$ cat src/rtl/pipe_pkg.sv
// Shared types for the pipeline hazard/forwarding logic: forwarding selects,
// in-flight instruction slot record and the producer-match helper.
package pipe_pkg;

  localparam int ZERO_REG_IDX = 31;
  // Slot rd field is sized for the widest supported register index; narrower indices are zero-extended.
  localparam int SLOT_RD_W = 8;

  typedef enum logic [1:0] {
    FWD_RF  = 2'b00,
    FWD_MEM = 2'b01,
    FWD_WB  = 2'b10
  } fwd_sel_t;

  typedef struct packed {
    logic                 valid;
    logic [SLOT_RD_W-1:0] rd;
    logic                 reg_write;
    logic                 mem_read;
    logic                 set_flags;
  } slot_t;

  function automatic logic prod_match(slot_t s, logic [SLOT_RD_W-1:0] r,
                                      logic [SLOT_RD_W-1:0] zero);
    return s.valid && s.reg_write && (s.rd == r) && (r != zero);
  endfunction

endpackage

$ cat src/rtl/sat_counter.sv
// Saturating up-counter with synchronous clear; holds at all-ones.
module sat_counter #(
  parameter int CNT_W = 32
) (
  input  logic             clk,
  input  logic             rst,
  input  logic             inc,
  output logic [CNT_W-1:0] count
);

  always_ff @(posedge clk) begin
    if (rst) begin
      count <= '0;
    end else if (inc && (count != {CNT_W{1'b1}})) begin
      count <= count + 1'b1;
    end
  end

endmodule

$ cat src/rtl/hazard_fwd_unit.sv
// Hazard detection and operand/flag forwarding for the 5-stage pipeline,
// using EX/MEM/WB shadow slots of in-flight instruction attributes.
module hazard_fwd_unit
  import pipe_pkg::*;
#(
  parameter int REG_ADDR_W = 5,
  parameter int ZERO_REG   = ZERO_REG_IDX,
  parameter int FLAG_FWD   = 1,
  parameter int CNT_W      = 32
) (
  input  logic                  clk,
  input  logic                  rst,
  input  logic                  id_valid,
  input  logic [REG_ADDR_W-1:0] id_ra,
  input  logic [REG_ADDR_W-1:0] id_rb,
  input  logic                  id_uses_a,
  input  logic                  id_uses_b,
  input  logic [REG_ADDR_W-1:0] id_rd,
  input  logic                  id_reg_write,
  input  logic                  id_mem_read,
  input  logic                  id_set_flags,
  input  logic                  id_cb_reg,
  input  logic                  id_cb_flags,
  input  logic                  br_taken,
  output logic                  pc_hold,
  output logic                  if_id_hold,
  output logic                  id_ex_bubble,
  output logic                  if_id_flush,
  output logic [1:0]            fwd_a,
  output logic [1:0]            fwd_b,
  output logic [1:0]            fwd_br,
  output logic                  flag_fwd,
  output logic [CNT_W-1:0]      stall_count,
  output logic [CNT_W-1:0]      flush_count
);

  localparam logic [SLOT_RD_W-1:0] ZERO_W     = SLOT_RD_W'(ZERO_REG);
  localparam logic                 FLAG_STALL = (FLAG_FWD == 0);

  function automatic logic [SLOT_RD_W-1:0] widen(logic [REG_ADDR_W-1:0] r);
    return SLOT_RD_W'(r);
  endfunction

  slot_t                 ex_reg, mem_reg, wb_reg;
  logic [REG_ADDR_W-1:0] ex_ra_reg, ex_rb_reg;
  logic                  ex_uses_a_reg, ex_uses_b_reg;

  logic     load_use, br_stall, flag_haz, stall, flush;
  fwd_sel_t sel_a, sel_b, sel_br;

  always_comb begin
    load_use = id_valid && ex_reg.mem_read &&
               ((id_uses_a && prod_match(ex_reg, widen(id_ra), ZERO_W)) ||
                (id_uses_b && prod_match(ex_reg, widen(id_rb), ZERO_W)));

    // A CB operand is read in ID: any EX producer, or a load still in MEM, is too late to forward.
    br_stall = id_cb_reg &&
               (prod_match(ex_reg, widen(id_rb), ZERO_W) ||
                (mem_reg.mem_read && prod_match(mem_reg, widen(id_rb), ZERO_W)));

    flag_haz = id_cb_flags && ex_reg.valid && ex_reg.set_flags;
    stall    = !rst && (load_use || br_stall || (flag_haz && FLAG_STALL));
    flush    = !rst && br_taken && id_valid && !stall;

    sel_a = FWD_RF;
    if (ex_uses_a_reg && prod_match(mem_reg, widen(ex_ra_reg), ZERO_W))     sel_a = FWD_MEM;
    else if (ex_uses_a_reg && prod_match(wb_reg, widen(ex_ra_reg), ZERO_W)) sel_a = FWD_WB;

    sel_b = FWD_RF;
    if (ex_uses_b_reg && prod_match(mem_reg, widen(ex_rb_reg), ZERO_W))     sel_b = FWD_MEM;
    else if (ex_uses_b_reg && prod_match(wb_reg, widen(ex_rb_reg), ZERO_W)) sel_b = FWD_WB;

    sel_br = FWD_RF;
    if (id_cb_reg && !br_stall) begin
      if (prod_match(mem_reg, widen(id_rb), ZERO_W))     sel_br = FWD_MEM;
      else if (prod_match(wb_reg, widen(id_rb), ZERO_W)) sel_br = FWD_WB;
    end
  end

  assign pc_hold      = stall;
  assign if_id_hold   = stall;
  assign id_ex_bubble = stall;
  assign if_id_flush  = flush;
  assign fwd_a        = rst ? 2'b00 : sel_a;
  assign fwd_b        = rst ? 2'b00 : sel_b;
  assign fwd_br       = rst ? 2'b00 : sel_br;
  assign flag_fwd     = !rst && flag_haz && !FLAG_STALL;

  always_ff @(posedge clk) begin
    if (rst) begin
      ex_reg        <= '0;
      mem_reg       <= '0;
      wb_reg        <= '0;
      ex_ra_reg     <= '0;
      ex_rb_reg     <= '0;
      ex_uses_a_reg <= 1'b0;
      ex_uses_b_reg <= 1'b0;
    end else begin
      wb_reg  <= mem_reg;
      mem_reg <= ex_reg;
      if (stall || !id_valid) begin
        // Bubble reads nothing, so it can never select a forwarding path.
        ex_reg        <= '0;
        ex_ra_reg     <= '0;
        ex_rb_reg     <= '0;
        ex_uses_a_reg <= 1'b0;
        ex_uses_b_reg <= 1'b0;
      end else begin
        ex_reg.valid     <= 1'b1;
        ex_reg.rd        <= widen(id_rd);
        ex_reg.reg_write <= id_reg_write;
        ex_reg.mem_read  <= id_mem_read;
        ex_reg.set_flags <= id_set_flags;
        ex_ra_reg        <= id_ra;
        ex_rb_reg        <= id_rb;
        ex_uses_a_reg    <= id_uses_a;
        ex_uses_b_reg    <= id_uses_b;
      end
    end
  end

  sat_counter #(.CNT_W(CNT_W)) u_stall_cnt (
    .clk   (clk),
    .rst   (rst),
    .inc   (stall),
    .count (stall_count)
  );

  sat_counter #(.CNT_W(CNT_W)) u_flush_cnt (
    .clk   (clk),
    .rst   (rst),
    .inc   (flush),
    .count (flush_count)
  );

endmodule

$ cat config.mk
export PLATFORM = asap7
export DESIGN_NAME = hazard_fwd_unit
export DESIGN_NICKNAME = d
export VERILOG_FILES = /design/src/rtl/pipe_pkg.sv /design/src/rtl/sat_counter.sv /design/src/rtl/hazard_fwd_unit.sv
export SDC_FILE = /design/constraint.sdc
export NUM_CORES = 1
export LEC_CHECK = 0
export ABC_AREA = 1
export BUFFER_PORTS_ARGS = -buffer_cell BUFx4_ASAP7_75t_R
export CAP_MARGIN = 25
export CORE_MARGIN = 0.5
export CORE_UTILIZATION = 45
export CORNER = BC
export DETAILED_ROUTE_END_ITERATION = 10
export GPL_TIMING_DRIVEN = 0
export PLACE_DENSITY = 0.66
export SETUP_SLACK_MARGIN = 10.0
export SLEW_MARGIN = 20
export SYNTH_ARGS = -nofsm -noshare
export SYNTH_HDL_FRONTEND = slang
export SYNTH_SLANG_ARGS = --single-unit
$ cat constraint.sdc
# times in ps, capacitances in fF
create_clock -name clk -period 300 [get_ports clk]
set_input_delay 60 -clock clk [delete_from_list [all_inputs] [get_ports clk]]
set_output_delay 60 -clock clk [all_outputs]
set_load 5 [all_outputs]
$ cat asap7_excerpts/config.mk
# Some lines of asap7/config.mk
# A value set with ?= is a default, which the design's own settings replace.
export DONT_USE_CELLS          = *x1p*_ASAP7* *xp*_ASAP7*
export DONT_USE_CELLS          += SDF* ICG*
export MIN_ROUTING_LAYER       ?= M2
export MIN_CLK_ROUTING_LAYER   ?= M4
export MAX_ROUTING_LAYER       ?= M7
$ cat asap7_excerpts/tech.lef
# Some lines of asap7/lef/asap7_tech_1x_201209.lef
LAYER M2
  TYPE ROUTING ;
  DIRECTION HORIZONTAL ;
  WIDTH 0.018 ;
  PITCH 0.045 0.036 ;
END M2
LAYER M3
  TYPE ROUTING ;
  DIRECTION VERTICAL ;
  PITCH 0.036 ;
  WIDTH 0.018 ;
END M3
LAYER M4
  TYPE ROUTING ;
  DIRECTION HORIZONTAL ;
  PITCH 0.048 ;
  WIDTH 0.024 ;
END M4
LAYER M5
  TYPE ROUTING ;
  DIRECTION VERTICAL ;
  PITCH 0.048 ;
  WIDTH 0.024 ;
END M5
LAYER M6
  TYPE ROUTING ;
  DIRECTION HORIZONTAL ;
  PITCH 0.064 ;
  WIDTH 0.032 ;
END M6
LAYER M7
  TYPE ROUTING ;
  DIRECTION VERTICAL ;
  PITCH 0.064 ;
  WIDTH 0.032 ;
  TYPE ROUTING ;
  DIRECTION VERTICAL ;
END M7
# Some lines of asap7/lef/asap7sc7p5t_28_R_1x_220121a.lef
SITE asap7sc7p5t
  CLASS CORE ;
  SIZE 0.054 BY 0.270 ;
END asap7sc7p5t
$ cat asap7_excerpts/setRC.tcl
# Some lines of asap7/setRC.tcl
# Resistance in kohm and capacitance in fF, per um of wire. Final timing uses extracted values instead.
set_layer_rc -layer M2 -resistance 4.62311E-02 -capacitance 1.84542E-01
set_layer_rc -layer M3 -resistance 3.63251E-02 -capacitance 1.53955E-01
set_layer_rc -layer M4 -resistance 2.03083E-02 -capacitance 1.89434E-01
set_layer_rc -layer M5 -resistance 1.93005E-02 -capacitance 1.71593E-01
set_layer_rc -layer M6 -resistance 1.18619E-02 -capacitance 1.76146E-01
set_layer_rc -layer M7 -resistance 1.25311E-02 -capacitance 1.47030E-01
set_wire_rc -signal -resistance 3.23151E-02 -capacitance 1.73323E-01
set_wire_rc -clock -resistance 5.13971E-02 -capacitance 1.44549E-01
$ cat asap7_excerpts/cells.lib
/* An excerpt, not the whole library; the values are those that the flow read. It holds, for a
   selection of cell families, the type with the most instances after synthesis of the first run. It
   also covers part of the worst setup path after synthesis of the first run. Some of that path's
   arcs have their delay table, with only the index points near the path's slews and loads. All
   files have the units and conditions of the first. Everything else is left out. */
/* asap7/lib/NLDM/asap7sc7p5t_AO_RVT_FF_nldm_211120.lib.gz */
library (asap7sc7p5t_AO_RVT_FF_nldm_211120) {
  delay_model : table_lookup;
  capacitive_load_unit (1,ff);
  leakage_power_unit : "1pW";
  time_unit : "1ps";
  voltage_unit : "1V";
  nom_temperature : 0;
  nom_voltage : 0.77;
  operating_conditions (PVT_0P77V_0C) {
    process : 1;
    temperature : 0;
    voltage : 0.77;
  }
  lu_table_template (delay_template_7x7_x1) {
    variable_1 : input_net_transition;
    variable_2 : total_output_net_capacitance;
  }
  cell (AOI21x1_ASAP7_75t_R) {
    area : 0.11664;
    pin (Y) {
      direction : output;
      function : "(!A1 * !B) + (!A2 * !B)";
      timing () {
        related_pin : "A1";
        timing_sense : negative_unate;
        timing_type : combinational;
        cell_fall (delay_template_7x7_x1) {
          index_1 ("20, 40");
          index_2 ("2.88, 5.76");
          values ( \
            "15.1407, 21.0177", \
            "19.315, 26.7816" \
          );
        }
      }
    }
    pin (A1) {
      direction : input;
      capacitance : 1.23979;
      rise_capacitance : 1.22328;
      fall_capacitance : 1.23979;
    }
    pin (A2) {
      direction : input;
      capacitance : 1.08977;
      rise_capacitance : 1.08884;
      fall_capacitance : 1.08977;
    }
    pin (B) {
      direction : input;
      capacitance : 1.24162;
      rise_capacitance : 1.24162;
      fall_capacitance : 1.23913;
    }
  }
}
/* asap7/lib/NLDM/asap7sc7p5t_INVBUF_RVT_FF_nldm_220122.lib.gz */
library (asap7sc7p5t_INVBUF_RVT_FF_nldm_211120) {
  lu_table_template (delay_template_7x7_x1) {
    variable_1 : input_net_transition;
    variable_2 : total_output_net_capacitance;
  }
  cell (BUFx6f_ASAP7_75t_R) {
    area : 0.1458;
    pin (Y) {
      direction : output;
      function : "A";
      timing () {
        related_pin : "A";
        timing_sense : positive_unate;
        timing_type : combinational;
        cell_rise (delay_template_7x7_x1) {
          index_1 ("5, 10, 20");
          index_2 ("5.76, 11.52");
          values ( \
            "12.8783, 15.8158", \
            "14.4453, 17.3573", \
            "17.0001, 19.9247" \
          );
        }
      }
    }
    pin (A) {
      direction : input;
      capacitance : 1.33316;
      rise_capacitance : 1.33316;
      fall_capacitance : 1.32962;
    }
  }
  cell (INVx1_ASAP7_75t_R) {
    area : 0.04374;
    leakage_power () {
      value : 32.6162;
    }
    pin (Y) {
      direction : output;
      function : "!A";
    }
    pin (A) {
      direction : input;
      capacitance : 0.683716;
      rise_capacitance : 0.683678;
      fall_capacitance : 0.683716;
    }
  }
}
/* asap7/lib/NLDM/asap7sc7p5t_SIMPLE_RVT_FF_nldm_211120.lib.gz */
library (asap7sc7p5t_SIMPLE_RVT_FF_nldm_250407) {
  lu_table_template (delay_template_7x7) {
    variable_1 : input_net_transition;
    variable_2 : total_output_net_capacitance;
  }
  cell (AND2x2_ASAP7_75t_R) {
    area : 0.08748;
    pin (Y) {
      direction : output;
      function : "(A * B)";
      timing () {
        related_pin : "B";
        timing_sense : positive_unate;
        timing_type : combinational;
        cell_rise (delay_template_7x7) {
          index_1 ("10, 20, 40");
          index_2 ("1.44, 2.88");
          values ( \
            "16.0074, 18.5079", \
            "18.674, 21.1732", \
            "22.2, 24.7497" \
          );
        }
      }
    }
    pin (A) {
      direction : input;
      capacitance : 0.565527;
      rise_capacitance : 0.565527;
      fall_capacitance : 0.554236;
    }
    pin (B) {
      direction : input;
      capacitance : 0.577011;
      rise_capacitance : 0.576139;
      fall_capacitance : 0.577011;
    }
  }
  cell (NOR2x1_ASAP7_75t_R) {
    area : 0.08748;
    cell_leakage_power : 45.8729;
    leakage_power () {
      value : 45.8729;
    }
    pin (Y) {
      direction : output;
      function : "(!A * !B)";
    }
    pin (A) {
      direction : input;
      capacitance : 1.08944;
      rise_capacitance : 1.05275;
      fall_capacitance : 1.08944;
    }
    pin (B) {
      direction : input;
      capacitance : 1.10419;
      rise_capacitance : 1.10419;
      fall_capacitance : 1.10223;
    }
  }
  cell (NOR3x1_ASAP7_75t_R) {
    area : 0.16038;
    pin (Y) {
      direction : output;
      function : "(!A * !B * !C)";
      timing () {
        related_pin : "A";
        timing_sense : negative_unate;
        timing_type : combinational;
        cell_fall (delay_template_7x7) {
          index_1 ("5, 10");
          index_2 ("0.72, 1.44, 2.88, 5.76");
          values ( \
            "6.64539, 8.54189, 12.102, 18.9359", \
            "8.08031, 9.97993, 13.5747, 20.4699" \
          );
        }
      }
    }
    pin (A) {
      direction : input;
      capacitance : 1.43523;
      rise_capacitance : 1.43523;
      fall_capacitance : 1.43052;
    }
    pin (B) {
      direction : input;
      capacitance : 1.39649;
      rise_capacitance : 1.34722;
      fall_capacitance : 1.39649;
    }
    pin (C) {
      direction : input;
      capacitance : 1.3572;
      rise_capacitance : 1.30257;
      fall_capacitance : 1.3572;
    }
  }
  cell (XOR2x2_ASAP7_75t_R) {
    area : 0.16038;
    cell_leakage_power : 157.72;
    leakage_power () {
      value : 157.72;
    }
    pin (Y) {
      direction : output;
      function : "(A * !B) + (!A * B)";
    }
    pin (A) {
      direction : input;
      capacitance : 0.995826;
      rise_capacitance : 0.918719;
      fall_capacitance : 0.995826;
    }
    pin (B) {
      direction : input;
      capacitance : 1.08174;
      rise_capacitance : 1.08174;
      fall_capacitance : 1.0752;
    }
  }
}
/* asap7/lib/NLDM/asap7sc7p5t_SEQ_RVT_FF_nldm_220123.lib */
library (asap7sc7p5t_SEQ_RVT_FF_nldm_220123) {
  cell (DFFHQNx1_ASAP7_75t_R) {
    area : 0.2916;
    leakage_power () {
      value : 150.698;
    }
    pin (QN) {
      direction : output;
      function : "IQN";
    }
    pin (CLK) {
      direction : input;
      capacitance : 0.52201;
      rise_capacitance : 0.517449;
      fall_capacitance : 0.52201;
    }
    pin (D) {
      direction : input;
      capacitance : 0.62135;
      rise_capacitance : 0.62135;
      fall_capacitance : 0.619256;
    }
    ff (IQN,IQNN) {
      clocked_on : "CLK";
      next_state : "!D";
    }
  }
}
======== Use of the excerpt's cells after synthesis of the first run ========
instances and area
  cell              number  area of all instances (um^2)
  DFFHQNx1          100     29.160
  INVx1             84      3.674
  NOR2x1            79      6.911
  XOR2x2            70      11.227
  AOI21x1           64      7.465
  AND2x2            23      2.012
  NOR3x1            8       1.283
  BUFx6f            3       0.437
  other types (25)  327     39.118
  total             758     101.287

======== Cell delays on the worst setup path before layout of the first run ========
OpenSTA, ideal clock, no wires.
start of the path
  kind .................................... in2out
  input arrival ........................... 60.0 ps
arc by arc
  cell     pins     transitions   input slew (ps)  fanout  load capacitance (fF)  arc delay (ps)
  BUFx6f   A -> Y   rise -> rise  0.0              8       6.87                   11.9
  AND2x2   B -> Y   rise -> rise  10.2             1       1.44                   16.1
  NOR3x1   A -> Y   rise -> fall  9.0              1       2.22                   11.6
  NAND2x2  B -> Y   fall -> rise  20.6             2       4.00                   14.8
  NOR3x2   A -> Y   rise -> fall  17.7             2       2.18                   11.0
  OAI21x1  A2 -> Y  fall -> rise  17.3             3       4.74                   20.9
  AOI21x1  A1 -> Y  rise -> fall  33.6             5       5.52                   24.4
  BUFx3    A -> Y   fall -> fall  33.5             12      18.94                  35.2
  BUFx2    A -> Y   fall -> fall  34.4             1       5.00                   26.8
end of the path
  arrival time ............................ 232.7 ps
  required time ........................... 240.0 ps
  slack ................................... 7.3 ps

==> results of run 1 <==
[per-layer routing]
layer  GRT usage  up-vias  routed length, um
M1             -     2671                  -
M2         0.213     3439                782
M3         0.175      218                885
M4        0.0192       60                 89
M5        0.0245        0                 47
M6             0        0                  0
M7             0        -                  0
[cells by family (layout without fill, tap and decap cells)]
group,Yosys count,after routing,share of synthesized area
XOR/XNOR,85,85,0.135
AND/OR/NAND/NOR,337,337,0.377
buffers and inverters,126,269,0.0744
AO/OA/AOI/OAI,110,110,0.126
flip-flops,100,100,0.288
[repair_timing]
| action | in CTS | in global routing |
|---|---|---|
| setup buffers | 25 | 5 |
| pin swaps | 11 | 14 |
| setup endpoints to repair | 7 | 10 |
| resized for setup | 30 | 5 |
[worst register-to-register path: cells and delay by family, from the launching register on]
kind	cells	stage delay [ps]
simple gates	8	108
buf+inv	6	100
flops	1	44
compound gates	1	16
[cells in the mapped netlist (all sizes together)]
cell,n
AND2,33
AND3,27
AND4,5
AND5,3
AO21,3
AOI21,64
AOI22,1
BUF,34
DFFHQN,100
INV,92
NAND2,111
NAND3,47
NOR2,84
NOR3,11
OA211,1
OA22,1
OAI21,40
OR3,2
OR4,12
OR5,2
XNOR2,15
XOR2,70
[area by class of cell]
type / count / area (sq um)
sequential: 100 / 29.3
clock inverter: 6 / 1.74
multi-input combinational: 532 / 64.9
buffer: 34 / 3.65
fill: 1167 / 101
timing repair buffer: 127 / 12.9
tap: 110 / 3.21
clock buffer: 10 / 1.04
inverter: 92 / 4.16
[metrics by stage]
stage	cell area, sq um	hold slack, ps	power, mW
3_5_place_dp	114	36.4	0.622
4_1_cts	120	18.6	0.925
3_3_place_gp	114	36.6	0.622
5_1_grt	121	17.4	0.947
6_report	121	21.0	0.921
2_1_floorplan	101	35.4	0.601
[power groups by stage]
stage | combinational [mW] | clock [mW] | sequential, mW
final | 0.0968 | 0.312 | 0.512
after global routing | 0.101 | 0.333 | 0.513
after CTS | 0.0961 | 0.317 | 0.512
after detailed placement | 0.0893 | 0 | 0.533
after global placement | 0.0891 | 0 | 0.533
after floorplan | 0.0691 | 0 | 0.532
[worst min path at each step]
stage	start	endpoint	slack, ps	cells after the start
floorplan	u_flush_cnt.count[31]	u_flush_cnt.count[31]	35	1
global route	id_rd[1]	ex_reg[4]	17	2
global placement	u_flush_cnt.count[31]	u_flush_cnt.count[31]	37	1
finish	id_rb[3]	ex_rb_reg[3]	21	2
CTS	id_rb[3]	ex_rb_reg[3]	19	2
detailed placement	u_flush_cnt.count[31]	u_flush_cnt.count[31]	36	1
==> impl_metrics.toml, run 1 <==
[synthesis]
ys_warn_count = 1
seq_area_frac_synth = 0.288
avgSynthCellArea_sq_um = 0.134
synth_area_leaders = "DFFHQNx1 29%, XOR2x2 11%, AOI21x1 7.4%"
yosysTopAreaCell = "DFFHQNx1"
syn_nets = 784
synth_top_area_frac = 0.288
synth.distinct_cells = 33
syn_inst = 758
synth-seq-cells = 100
synth_area_sq_um = 101

[flow_run]
max_cap_viol_count = 0

[floorplan]
io_pins = 101
start_util = 0.456
num_rows = 55
dieArea_sq_um = 256
design.core.area_sq_um = 222
dieHeight_um = 16.0
die_w_um = 16.0

[global_routing]
grt_usage = 0.0887
grt_pass1_vias = 6164
grt_pass1_wl_mm = 2.96
grt_max_degree = 20
overflow = 0

[layout]
area_growth_pct = 19.4
final_core_util = 0.544
diodes = 0
layout-drive-gt1-share = 0.412
layout_common_cells = "98 x BUFx4, 92 x DFFHQNx1, 84 x INVx1"
layout.cells.most_common = "BUFx4"
fin_cells = 1011
layout.nets = 922

[worst_setup_path]
r2r-start = "ex_reg[11]"
max_stage_delay_ps = 52
crit_chain = "XNOR2x2 > NOR2x1 > NAND2x2 > NOR2x2 > OAI21x1 > AOI21x1 > BUFx6f > BUFx6f > BUFx6f"
crit_path_start = "ex_reg[7]"
path_common_cell = "BUFx6f"
worstSetupEndpointType = "output pin"
crit_type = "register to output pin"
critPathCapture = "if_id_hold"
r2r_slack_ps = 25
critPathBufInv = 3
cp-start-kind = "register"
cp.required_ps = 240
r2r_cells = 15
r2r_end = "ex_ra_reg[2]"
slowest_stage = "DFFHQNx2"
worstSetupPathDepth = 9
path_max_fanout = 6
path_delay_family = "flip-flops"
critical_path_arrival_ps = 241

[cts]
cts_tree = "done"
root_buffer = "BUFx4"
cts_max_level = 3
cts_buffers = 9
clock_latency_ps = 52
cts_sinks = 100
cts_hold_buffers = 0
clockBufferDepth = 2
path_clk_slew_ps = 26

[timing]
hold_viol_final = 0
maxSlewHeadroom = 0.826
clock_skew_ps = 4.83
setup_tns_ps = -2.73
setup_ws_ps = -1.40
setup-violations-final = 2
worst_slew_pin_slew_ps = 55.7
slew_violations = 0
grt_setup_unrepaired = "yes"
timing.final.crit_period_ps = 301
post-route-period-util = 1.00
fmax_mhz = 3320

[pwr]
clock_power_share = 0.339
p_sw_frac = 0.286
pwr-share-comb = 0.105
powerDensity_nw_per_um2 = 7620
switching_power_uw = 264
pwr-share-seq = 0.556
vdd_drop_max_v = 0.00317
p_leak_nw = 84.5
internal_power_uw = 657

[route]
via_per_inst = 6.32
dr.first_iter.drc_count = 97
routedWlPerCell_um = 1.78
routed-via-count = 6388
routed_wl_mm = 1.80
antenna_left = 0
firstDrtPassIters = 4
drc = 0

[placement]
hpwl_mm = 1.39
pre_cts_slack_ps = -27.2
io_buffers = 97
place_inst = 965
gp_congestion = 0.542

[status]
violations = "negative setup slack"
status = "complete, but fails checks"

[min_path]
hold_path_class = "input port to register"
No activity file was read; power rests on OpenSTA's default activity.
==> run 2, diff against run 1 <==
--- a/config.mk
+++ b/config.mk
@@ -7,10 +7,11 @@
 export LEC_CHECK = 0
 export ABC_AREA = 1
 export BUFFER_PORTS_ARGS = -buffer_cell BUFx4_ASAP7_75t_R
-export CAP_MARGIN = 25
+export CAP_MARGIN = 20
 export CORE_MARGIN = 0.5
 export CORE_UTILIZATION = 45
 export CORNER = BC
+export CTS_CLUSTER_SIZE = 30
 export DETAILED_ROUTE_END_ITERATION = 10
 export GPL_TIMING_DRIVEN = 0
 export PLACE_DENSITY = 0.66
==> constraint.sdc (replaced) <==
# times in ps, capacitances in fF
create_clock -name clk -period 300 [get_ports clk]
set_input_delay 60 -clock clk [delete_from_list [all_inputs] [get_ports clk]]
set_output_delay 60 -clock clk [all_outputs]
set_load 1 [all_outputs]
==> run 2 against run 1 <==
The flow now finishes without violations; worst hold slack better by 1.4 ps; power increased by 1.9%; register-to-register slack improved by 11 ps; largest cell class unchanged; largest power group unchanged; highest routed layer unchanged.
==> impl_metrics.toml, run 2 (synthesized netlist as in run 1, its figures left out) <==
[status]
status = "complete, no violations"

[route]
routedWlPerCell_um = 1.76
m3_length_um = 854
drc = 0
antenna_left = 0
wl_m2_um = 776
via_per_inst = 6.32
wl_m4_um = 104
dr.max_layer_used = "M5"
routed_wl_mm = 1.78
dr.first_iter.drc_count = 92
routed-via-count = 6391
firstDrtPassIters = 3

[timing]
fmax_mhz = 3360
worst_slew_pin_slew_ps = 58.4
post-route-period-util = 0.993
clock_skew_ps = 4.29
setup-violations-final = 0
setup_tns_ps = 0
hold_viol_final = 0
maxSlewHeadroom = 0.818
setup_ws_ps = 1.98
slew_violations = 0
grt_setup_unrepaired = "yes"
timing.final.crit_period_ps = 298

[floorplan]
io_pins = 101
dieArea_sq_um = 256
dieHeight_um = 16.0
start_util = 0.456
num_rows = 55
design.core.area_sq_um = 222
die_w_um = 16.0

[cts]
cts_max_level = 3
cts_buffers = 9
path_clk_slew_ps = 23
root_buffer = "BUFx4"
clockBufferDepth = 2
clock_latency_ps = 51
cts_tree = "done"
cts_sinks = 100
cts_hold_buffers = 0

[layout]
diodes = 0
final_core_util = 0.538
layout_common_cells = "101 x BUFx4, 92 x DFFHQNx1, 84 x INVx1"
layout.nets = 923
layout-drive-gt1-share = 0.408
fill_cells = 1220
regArea_sq_um = 29.3
area_growth_pct = 18.1
multi_input_area_sq_um = 64.6
layout.cells.most_common = "BUFx4"

[global_routing]
grt_usage = 0.0868
grt_pass1_wl_mm = 2.90
grt_max_degree = 17
overflow = 0
grt_pass1_vias = 6093

[flow_run]
max_cap_viol_count = 0

[worst_setup_path]
cp.required_ps = 240
crit_type = "register to output pin"
worstSetupEndpointType = "output pin"
cp-start-kind = "register"
path_max_fanout = 5
critical_path_arrival_ps = 238

[pwr]
p_sw_frac = 0.251
pwr-share-seq = 0.545
vdd_drop_max_v = 0.00425
pwr-share-comb = 0.101
powerDensity_nw_per_um2 = 7850
p_leak_nw = 84.0
switching_power_uw = 236
clock_power_share = 0.353
power_uw = 938
internal_power_uw = 702

[placement]
gp_congestion = 0.555
pre_cts_slack_ps = -32.7
io_buffers = 97
hpwl_mm = 1.37

[min_path]
hold_path_class = "input port to register"
## run 2: repair_timing
item,4_1_cts,5_1_grt
endpoints found under the setup margin,6,6
pin swaps,11,7
setup buffers,24,7
gates resized for setup,22,2
## run 2: final cells by class
class / instances / area share
Buffer: 34 / 0.0300
Sequential cell: 100 / 0.245
Clock buffer: 11 / 0.0133
Multi-Input combinational cell: 532 / 0.541
Timing Repair Buffer: 128 / 0.107
Tap cell: 110 / 0.0268
Inverter: 92 / 0.0347
Clock inverter: 4 / 0.00293
## run 2: routing by layer
| layer | global-route usage | vias to the layer above |
|---|---|---|
| M1 | - | 2672 |
| M2 | 0.210 | 3437 |
| M3 | 0.166 | 223 |
| M4 | 0.0233 | 59 |
| M5 | 0.0243 | 0 |
| M6 | 0 | 0 |
| M7 | 0 | - |
## run 2: power by group through the flow
stage               Combinational, mW  Sequential (mW)  Clock (mW)
finish                         0.0951            0.512       0.331
global route                   0.0988            0.512       0.349
CTS                            0.0948            0.512       0.337
detailed placement             0.0882            0.533           0
global placement               0.0880            0.533           0
floorplan                      0.0682            0.532           0
## run 2: worst paths after layout
kind | depth (start not counted) | to | from | slack (ps)
worst max-delay path | 9 | if_id_hold | ex_reg[7] | 2
worst min-delay path | 2 | ex_rb_reg[3] | id_rb[3] | 22
worst max register to register | 12 | ex_ra_reg[1] | ex_reg[7] | 35
worst min register to register | 1 | u_flush_cnt.count[31] | u_flush_cnt.count[31] | 38
## run 2: critical path, cell delays in order, from the launching register on
cell and delay [ps]:
DFFHQNx2 51, XNOR2x2 24, NOR2x1 11, NAND2x2 14, NOR3x1 13, OAI21x1 16
AOI21x1 14, BUFx6f 18, BUFx6f 12, BUFx6f 10
## run 2: stage by stage
stage / hold WS (ps) / cells / cell area [sq um]
floorplan: 35.4 / 758 / 101
global placement: 36.3 / 965 / 114
detailed placement: 36.4 / 965 / 114
CTS: 20.0 / 1004 / 119
global route: 19.4 / 1011 / 120
finish: 22.4 / 1011 / 120
==> run 3, diff against run 2 <==
--- a/config.mk
+++ b/config.mk
@@ -15,6 +15,7 @@
 export DETAILED_ROUTE_END_ITERATION = 10
 export GPL_TIMING_DRIVEN = 0
 export PLACE_DENSITY = 0.66
+export REMOVE_ABC_BUFFERS = 1
 export SETUP_SLACK_MARGIN = 10.0
 export SLEW_MARGIN = 20
 export SYNTH_ARGS = -nofsm -noshare
==> run 3 against run 2 <==
Utilization is 0.47 points higher; clock skew hardly changed; clock power is 11% higher; flip-flop and latch count stayed put; non-clock buffer count is 16 lower; fmax is 2.6% higher; sequential share of layout area is 0.18 points lower; die area stayed put; register-to-register slack worse by 16 ps.
==> impl_metrics.toml, run 3 (synthesized netlist as in run 1, its figures left out) <==
[route]
routedWlPerCell_um = 1.78
drc = 0
via_per_inst = 6.33
routed-via-count = 6318
dr.first_iter.drc_count = 79
wl_m4_um = 112
routed_wl_mm = 1.78
wl_m2_um = 736
antenna_left = 0
m3_length_um = 888
firstDrtPassIters = 3

[worst_setup_path]
critical_path_arrival_ps = 230
r2r-start = "ex_reg[4]"
r2r_slack_ps = 20
crit_type = "register to output pin"
path_max_fanout = 5
cp-start-kind = "register"
worstSetupEndpointType = "output pin"
cp.required_ps = 240
crit_path_start = "ex_reg[4]"

[cts]
cts_buffers = 9
path_clk_slew_ps = 23
clock_latency_ps = 51
clockBufferDepth = 2
cts_sinks = 100
cts_hold_buffers = 0
cts_tree = "done"
root_buffer = "BUFx4"
cts_max_level = 3

[timing]
grt_setup_unrepaired = "yes"
setup_ws_ps = 9.66
hold_viol_final = 0
setup-violations-final = 0
timing.final.crit_period_ps = 290
worst_slew_pin_slew_ps = 150
slew_violations = 0
post-route-period-util = 0.968
fmax_mhz = 3440
clock_skew_ps = 4.33
maxSlewHeadroom = 0.530

[placement]
pre_cts_slack_ps = -89.9
gp_congestion = 0.550
io_buffers = 100
hpwl_mm = 1.26

[layout]
area_growth_pct = 19.1
diodes = 0
layout_common_cells = "101 x BUFx4, 89 x DFFHQNx1, 83 x INVx1"
layout.cells.most_common = "BUFx4"
layout-drive-gt1-share = 0.407
layout.nets = 909

[global_routing]
overflow = 0
grt_pass1_vias = 6224
grt_max_degree = 83
grt_pass1_wl_mm = 2.88
grt_usage = 0.0851

[pwr]
p_leak_nw = 85.9
power_uw = 976
powerDensity_nw_per_um2 = 8090
vdd_drop_max_v = 0.00383

[floorplan]
design.core.area_sq_um = 222
io_pins = 101
dieHeight_um = 16.0
num_rows = 55
start_util = 0.456
dieArea_sq_um = 256
die_w_um = 16.0

[min_path]
min_from = "rst"
hold_path_class = "input port to register"

[flow_run]
max_cap_viol_count = 0

[status]
status = "complete, no violations"
## run 3: final timing paths
kind / to / cells after the start
worst max-delay path: if_id_flush / 10
worst min-delay path: u_stall_cnt.count[3] / 2
worst max register to register: u_flush_cnt.count[19] / 10
worst min register to register: u_flush_cnt.count[31] / 1
## run 3: layout make-up
type	count	area (sq um)
Clock inverter	1	0.0729
Inverter	92	4.26
Sequential cell	100	29.3
Fill cell	1160	101
Clock buffer	15	2.20
Multi-Input combinational cell	533	65.2
Timing Repair inverter	1	0.0875
Tap cell	110	3.21
Timing Repair Buffer	146	16.3
## run 3: critical path, stage by stage (launching register included)
cell and delay, ps:
DFFHQNx2 56, BUFx3 19, NOR2x1 8, NAND2x1 8, AOI21x1 11, NOR3x1 11
OAI21x1 15, BUFx3 18, NAND2x2 7, NOR2x1 11, BUFx4f 15
## run 3: layer usage
layer,share of wire,vias up,track usage
M5,0.024,0,0.0168
M6,0,0,0
M4,0.063,57,0.0289
M3,0.50,222,0.173
M1,-,2647,-
M7,0,-,0
M2,0.41,3392,0.195
## run 3: power by group
group	internal, mW	total (mW)	switching [mW]	leakage (nW)
clock	0.194	0.367	0.173	1.96
sequential	0.505	0.513	0.00721	16.9
combinational	0.0509	0.0962	0.0452	67.1
total	0.750	0.976	0.226	85.9
## run 3: repair_timing
action	CTS	global route
resized for setup	26	16
setup endpoints to repair	71	31
cloned	2	2
setup buffers	22	15
pin swaps	9	21
## run 3: through the flow
stage | setup TNS (ps) | util | cell area [sq um] | hold slack (ps) | cells
5_1_grt | -0.754 | 0.543 | 121 | 20.8 | 998
3_5_place_dp | -4071 | 0.510 | 113 | 36.5 | 942
4_1_cts | 0 | 0.532 | 118 | 23.0 | 981
2_1_floorplan | -6930 | - | 97.9 | 35.0 | 724
3_3_place_gp | -13854 | 0.501 | 111 | 36.3 | 934
6_report | 0 | 0.543 | 121 | 23.2 | 998
